==> src/rtl/hazard_forwarding_ctrl.sv <==
// Hazard controller for the 5-stage RV32I core: shadows ID/EX, EX/MEM and MEM/WB destination info,
// drives EX operand forwarding selects and sequences load-use bubbles, dmem wait freezes and flushes.
module hazard_forwarding_ctrl #(
    parameter int REG_ADDR_W = 5,
    parameter int WAIT_MAX   = 15
) (
    input  logic                  clk,
    input  logic                  rst_n,
    input  logic                  id_valid,
    input  logic [REG_ADDR_W-1:0] id_rs1,
    input  logic [REG_ADDR_W-1:0] id_rs2,
    input  logic [REG_ADDR_W-1:0] id_rd,
    input  logic                  id_reg_write,
    input  logic                  id_mem_read,
    input  logic                  id_mem_access,
    input  logic                  ex_branch_taken,
    input  logic                  dmem_ready,
    output logic [1:0]            fwd_a_sel,
    output logic [1:0]            fwd_b_sel,
    output logic                  stall_pc,
    output logic                  stall_if_id,
    output logic                  freeze_ex_mem,
    output logic                  bubble_id_ex,
    output logic                  flush_if_id,
    output logic                  err_timeout
);

    // state      | meaning
    // RUN        | normal flow; hazards detected combinationally
    // LOAD_STALL | one cycle after a load-use bubble; blocks re-detection of the same load
    // MEM_WAIT   | EX/MEM access waiting on dmem_ready; ID/EX and EX/MEM frozen
    typedef enum logic [1:0] {
        ST_RUN        = 2'd0,
        ST_LOAD_STALL = 2'd1,
        ST_MEM_WAIT   = 2'd2
    } state_t;

    localparam int CNT_W = $clog2(WAIT_MAX + 1);

    typedef struct packed {
        logic                  valid;
        logic [REG_ADDR_W-1:0] rs1;
        logic [REG_ADDR_W-1:0] rs2;
        logic [REG_ADDR_W-1:0] rd;
        logic                  reg_write;
        logic                  mem_read;
        logic                  mem_access;
    } id_ex_t;

    // Later stages only need what forwarding and the wait detector look at.
    typedef struct packed {
        logic                  valid;
        logic [REG_ADDR_W-1:0] rd;
        logic                  reg_write;
        logic                  mem_access;
    } ex_mem_t;

    typedef struct packed {
        logic                  valid;
        logic [REG_ADDR_W-1:0] rd;
        logic                  reg_write;
    } mem_wb_t;

    state_t            state_q, state_d;
    id_ex_t            id_ex_q, id_ex_d;
    ex_mem_t           ex_mem_q, ex_mem_d;
    mem_wb_t           mem_wb_q, mem_wb_d;
    logic [CNT_W-1:0]  wait_cnt_q, wait_cnt_d;
    logic              err_q, err_d;
    logic              mem_wait_req;
    logic              load_use;

    function automatic logic fwd_hit(input logic                  valid,
                                     input logic                  reg_write,
                                     input logic [REG_ADDR_W-1:0] rd,
                                     input logic [REG_ADDR_W-1:0] rs);
        return valid && reg_write && (rd != '0) && (rd == rs);
    endfunction

    always_comb begin
        fwd_a_sel = 2'b00;
        fwd_b_sel = 2'b00;
        if (fwd_hit(ex_mem_q.valid, ex_mem_q.reg_write, ex_mem_q.rd, id_ex_q.rs1)) begin
            fwd_a_sel = 2'b10;
        end else if (fwd_hit(mem_wb_q.valid, mem_wb_q.reg_write, mem_wb_q.rd, id_ex_q.rs1)) begin
            fwd_a_sel = 2'b01;
        end
        if (fwd_hit(ex_mem_q.valid, ex_mem_q.reg_write, ex_mem_q.rd, id_ex_q.rs2)) begin
            fwd_b_sel = 2'b10;
        end else if (fwd_hit(mem_wb_q.valid, mem_wb_q.reg_write, mem_wb_q.rd, id_ex_q.rs2)) begin
            fwd_b_sel = 2'b01;
        end
    end

    always_comb begin
        mem_wait_req = ex_mem_q.valid && ex_mem_q.mem_access && !dmem_ready;
        load_use     = id_ex_q.valid && id_ex_q.mem_read && (id_ex_q.rd != '0) && id_valid &&
                       ((id_ex_q.rd == id_rs1) || (id_ex_q.rd == id_rs2));

        state_d       = state_q;
        wait_cnt_d    = wait_cnt_q;
        err_d         = err_q;
        stall_pc      = 1'b0;
        stall_if_id   = 1'b0;
        freeze_ex_mem = 1'b0;
        bubble_id_ex  = 1'b0;
        flush_if_id   = 1'b0;

        case (state_q)
            ST_MEM_WAIT: begin
                stall_pc      = 1'b1;
                stall_if_id   = 1'b1;
                freeze_ex_mem = 1'b1;
                if (dmem_ready) begin
                    state_d    = ST_RUN;
                    wait_cnt_d = '0;
                end else if (wait_cnt_q != CNT_W'(WAIT_MAX)) begin
                    wait_cnt_d = wait_cnt_q + CNT_W'(1);
                end
            end
            default: begin
                // The freeze starts in the detecting cycle so the access is held in MEM.
                if (mem_wait_req) begin
                    stall_pc      = 1'b1;
                    stall_if_id   = 1'b1;
                    freeze_ex_mem = 1'b1;
                    state_d       = ST_MEM_WAIT;
                    wait_cnt_d    = CNT_W'(1);
                end else if (ex_branch_taken) begin
                    flush_if_id  = 1'b1;
                    bubble_id_ex = 1'b1;
                    state_d      = ST_RUN;
                end else if ((state_q == ST_RUN) && load_use) begin
                    stall_pc     = 1'b1;
                    stall_if_id  = 1'b1;
                    bubble_id_ex = 1'b1;
                    state_d      = ST_LOAD_STALL;
                end else begin
                    state_d = ST_RUN;
                end
            end
        endcase

        if (wait_cnt_d == CNT_W'(WAIT_MAX)) begin
            err_d = 1'b1;
        end
        err_timeout = err_q;
    end

    always_comb begin
        id_ex_d  = id_ex_q;
        ex_mem_d = ex_mem_q;
        mem_wb_d = '0;
        if (!freeze_ex_mem) begin
            mem_wb_d = '{valid: ex_mem_q.valid, rd: ex_mem_q.rd, reg_write: ex_mem_q.reg_write};
            ex_mem_d = '{valid: id_ex_q.valid, rd: id_ex_q.rd, reg_write: id_ex_q.reg_write,
                         mem_access: id_ex_q.mem_access};
            if (bubble_id_ex) begin
                id_ex_d = '0;
            end else begin
                id_ex_d = '{valid: id_valid, rs1: id_rs1, rs2: id_rs2, rd: id_rd,
                            reg_write: id_reg_write, mem_read: id_mem_read,
                            mem_access: id_mem_access};
            end
        end
    end

    always_ff @(posedge clk or negedge rst_n) begin
        if (!rst_n) begin
            state_q    <= ST_RUN;
            id_ex_q    <= '0;
            ex_mem_q   <= '0;
            mem_wb_q   <= '0;
            wait_cnt_q <= '0;
            err_q      <= 1'b0;
        end else begin
            state_q    <= state_d;
            id_ex_q    <= id_ex_d;
            ex_mem_q   <= ex_mem_d;
            mem_wb_q   <= mem_wb_d;
            wait_cnt_q <= wait_cnt_d;
            err_q      <= err_d;
        end
    end

endmodule

==> config.mk <==
export PLATFORM = ihp-sg13g2
export DESIGN_NAME = hazard_forwarding_ctrl
export DESIGN_NICKNAME = d
export VERILOG_FILES = /design/src/rtl/hazard_forwarding_ctrl.sv
export SDC_FILE = /design/constraint.sdc
export NUM_CORES = 1
export LEC_CHECK = 0
export BUFFER_PORTS_ARGS = -buffer_cell sg13g2_buf_2
export CORE_MARGIN = 18
export CORE_UTILIZATION = 45
export DETAILED_ROUTE_END_ITERATION = 7
export MAX_ROUTING_LAYER = Metal4
export PLACE_DENSITY = 0.66
export SYNTH_ARGS = -nofsm -noshare
export SYNTH_HDL_FRONTEND = slang
export SYNTH_SLANG_ARGS = --single-unit
==> constraint.sdc <==
create_clock -name clk -period 1.2 [get_ports clk]
set_input_delay 0.06 -clock clk [delete_from_list [all_inputs] [get_ports clk]]
set_output_delay 0.06 -clock clk [all_outputs]
set_load 0.005 [all_outputs]
==> results.md <==
| Parameter | Reported |
|---|---|
| Main combinational cell family by area after synthesis | simple AND/OR/NAND/NOR gates |
| Number of sinks driven by the clock tree | 41 |
| Path depth of the worst reg2reg path | 7 |
| Wire length on Metal4 | 65 um |
| Sequential element share of the synthesized area | 51.0% |
| Total Neg Setup Slack | 0 ns |
| Fill cell instance count of the final layout | 456 |
| Unrepaired setup endpoints after global routing | true |
| Max capacitance violation total | 0 |
| Die extent in x | 130 um |
| Final Util | 57.7% |
| Ordered cell list for the critical path | xor2_1 -> nor3_2 -> a22oi_1 -> nor2_2 -> a21o_1 -> buf_2 |
| Reg-to-reg endpoint | id_ex_q[8] |
| Routed vias | 1785 |
| Final wirelength | 7280 um |
| Critical Path Max Stage Delay | 0.22 ns |
| Yosys warning total | 1 |
| Gate count of the mapped netlist | 225 |
| Highest-count cells in the layout ignoring fill and taps | sg13g2_buf_2, sg13g2_buf_1, sg13g2_nand2_1, sg13g2_nand3_1, sg13g2_dfrbpq_1 |
| Flops & latches, synth | 41 |
| Iteration-0 DRC count of the detailed router | 105 |
| Area growth from synthesis to layout | 23.9% |
| Top sig layer | Metal4 |
| Clock edge transition at the registers on the reported setup and hold paths | 0.05 ns |
| Max-fanout violation count | 0 |
| Share of cell area taken by muxes after synthesis | 3.27% |
| Areal power density over the cells | 752 nW/um^2 |
| XOR/XNOR Fraction of Synth Area | 11.1% |
| DRT Pass-1 Iters | 4 |
| Clock network latency to the later pin of the worst-skew pair | 0.23 ns |
| Tapcell count | 0 |
| CTS tree | built |
| Worst EP required | 1.14 ns |
| Clock Root Buffer | sg13g2_buf_4 |
| Antenna diode count | 0 |
| Number of endpoints with negative hold slack in the final report | 0 |
| GRT Total Usage | 8.58% |
| Number of remaining DRC errors | 0 |
| Floorplan die area | 16800 um^2 |
| Count of pins on the block boundary | 33 |
| Crit Path Max Fanout | 5 |
| Type of origin of the critical path | flip-flop |
| Post-synth top flop | sg13g2_dfrbpq_1 |
| CTS buffer count | 9 |
| Worst Hold Slack | 0.00967 ns |
| Core ar. | 8450 um^2 |
| Count of standard-cell rows | 24 |
| Number of nets in the synthesized netlist | 248 |
| Fraction of final layout cells sized beyond drive strength 1 | 25.8% |
| Weighted congestion at the end of routability-driven global placement | 0.663 |
| Type of the worst setup path | reg -> out |
| Vias in the first global route | 1863 |
| Post-detailed-route via-to-cell ratio | 5.68 |
| H-tree Lvls | 3 |
| Crit. Startpoint | id_ex_q[3] |
| Average wire length per cell after detail routing | 23.2 um |
| Result of the run | complete, no violations |
| Setup clock skew after layout | 0.00570 ns |
| Endpoint type of the worst setup path | output pin |
| Deepest clock path buffer count | 2 |
| Maximum vdd drop | 4500 uV |
| Worst r2r src | id_ex_q[3] |
| Power Total | 3.67 mW |
| Antenna violations before repair | 0 |
| Class of the worst hold path | in -> reg |
| Nets | 332 |
| Port Buf Inserts | 32 |
| Combined area of all synthesized cells | 3940 um^2 |
| DIE HEIGHT | 130 um |
| Effective utilization at floorplan | 46.6% |
| Critical path arrival | 1.11 ns |
| Share of synthesized cell area in and, or, nand and nor gates | 21.3% |
| Avg Inst Size Synth | 17.5 um^2 |
| Actual slew at the worst max-slew pin | 0.253 ns |
| Compound-Gate Fraction of Synth Area | 8.66% |
| Standard cell with the maximum stage delay on the critical path | sg13g2_dfrbpq_2 |
| Final worst path period share | 97.3% |
| # setup viols final | 0 |
| Worst rel slew slack | 89.9% |
| Wire length on Metal3 | 3190 um |
| Pin count of the biggest net entering global routing | 9 |
| Crit path time final | 1.17 ns |
| WL Metal2 | 4030 um |
| Total grt overflow | 0 |
| Worst setup path endpoint | stall_pc |
| R2R Setup Slk | 0.10 ns |
| Post-DRT Antenna Nets | 0 |
| Static Leak | 252 nW |
| Count of distinct cell types in the synthesized netlist | 30 |
| Final max-slew violation count | 0 |
| DP Wirelength | 5390 um |
| Maximum clock rate | 856 MHz |
| Wire length of the first global-routing pass | 11300 um |
## metal layers
layer	track usage, %	vias up
Metal1	-	977
Metal3	9.61	9
Metal2	15.8	799
Metal5	-	-
Metal4	0	0
## timing repair
action                                  in CTS  in global routing
endpoints found under the setup margin       6                 24
endpoints found under the hold margin        3                  2
setup buffers                                6                 16
resized for setup                            4                 27
hold buffers                                 3                  2
gates cloned                                 0                  0
pin swaps                                    4                 15
## kinds of logic (layout without fill, tap and decap cells)
group,after synthesis,after routing
AO/OA/AOI/OAI,36,36
XOR/XNOR,30,30
flip-flops,41,41
buffers and inverters,17,106
multiplexers,7,7
AND/OR/NAND/NOR,94,94
## final cells by class
| cell class | instances | area (um^2) | area share (%) |
|---|---|---|---|
| flip-flops and latches | 41 | 2040 | 41.8 |
| multi-input cells | 167 | 1800 | 36.9 |
| repair buffers | 85 | 840 | 17.2 |
| clock buffers | 9 | 131 | 2.68 |
| clock inverters | 7 | 38.1 | 0.782 |
| inverters | 5 | 32.7 | 0.670 |
## worst min path at each step
stage / startpoint / endpoint / slack, ns / cells past startpoint
after floorplan: ex_branch_taken / state_q[0] / 0.12 / 1
after global routing: id_rs2[1] / id_ex_q[9] / 0.005 / 3
after detailed placement: ex_branch_taken / state_q[0] / 0.20 / 2
after CTS: id_rd[3] / id_ex_q[6] / 0.0006 / 3
after global placement: ex_branch_taken / state_q[0] / 0.21 / 2
final: id_rd[1] / id_ex_q[4] / 0.01 / 3
## synth_stat cells (6+ instances only)
cell type	instances	area (um^2)
sg13g2_nand3_1	26	236
sg13g2_nand2_1	30	218
sg13g2_dfrbpq_1	41	2010
sg13g2_nor4_1	7	76.2
sg13g2_xnor2_1	8	116
sg13g2_and2_1	10	90.7
sg13g2_mux2_1	6	109
sg13g2_a21oi_1	7	63.5
sg13g2_o21ai_1	23	209
sg13g2_xor2_1	22	319
## report_power, final
| part | total [mW] | internal [mW] | switching [mW] |
|---|---|---|---|
| logic | 0.728 | 0.401 | 0.327 |
| clock network | 0.618 | 0.293 | 0.325 |
| registers | 2.32 | 2.16 | 0.156 |
## flip-flops by register name, indices dropped and copies added, names as in the netlist
name / flops
err_timeout: 1
state_q: 2
id_ex_q: 19
ex_mem_q: 8
wait_cnt_q: 4
mem_wb_q: 7
## worst max-delay path, delay by kind of cell, from the launching register on
kind / cells / cell delay [ns]
AOI/OAI and AO/OA: 2 / 0.29
DFF: 1 / 0.22
xor gates and xnor gates: 1 / 0.14
and+or+nand+nor: 2 / 0.13
buffers and inverters: 1 / 0.08
## through the flow
step	worst slack [ns]	cells	cell area [um^2]
2_1_floorplan	0.216	225	3940
3_5_place_dp	0.0532	271	4310
3_3_place_gp	0.112	271	4310
6_report	0.0321	314	4880
4_1_cts	0.00281	296	4600
5_1_grt	-0.0588	314	4880
Power figures use the tool's default switching activity.
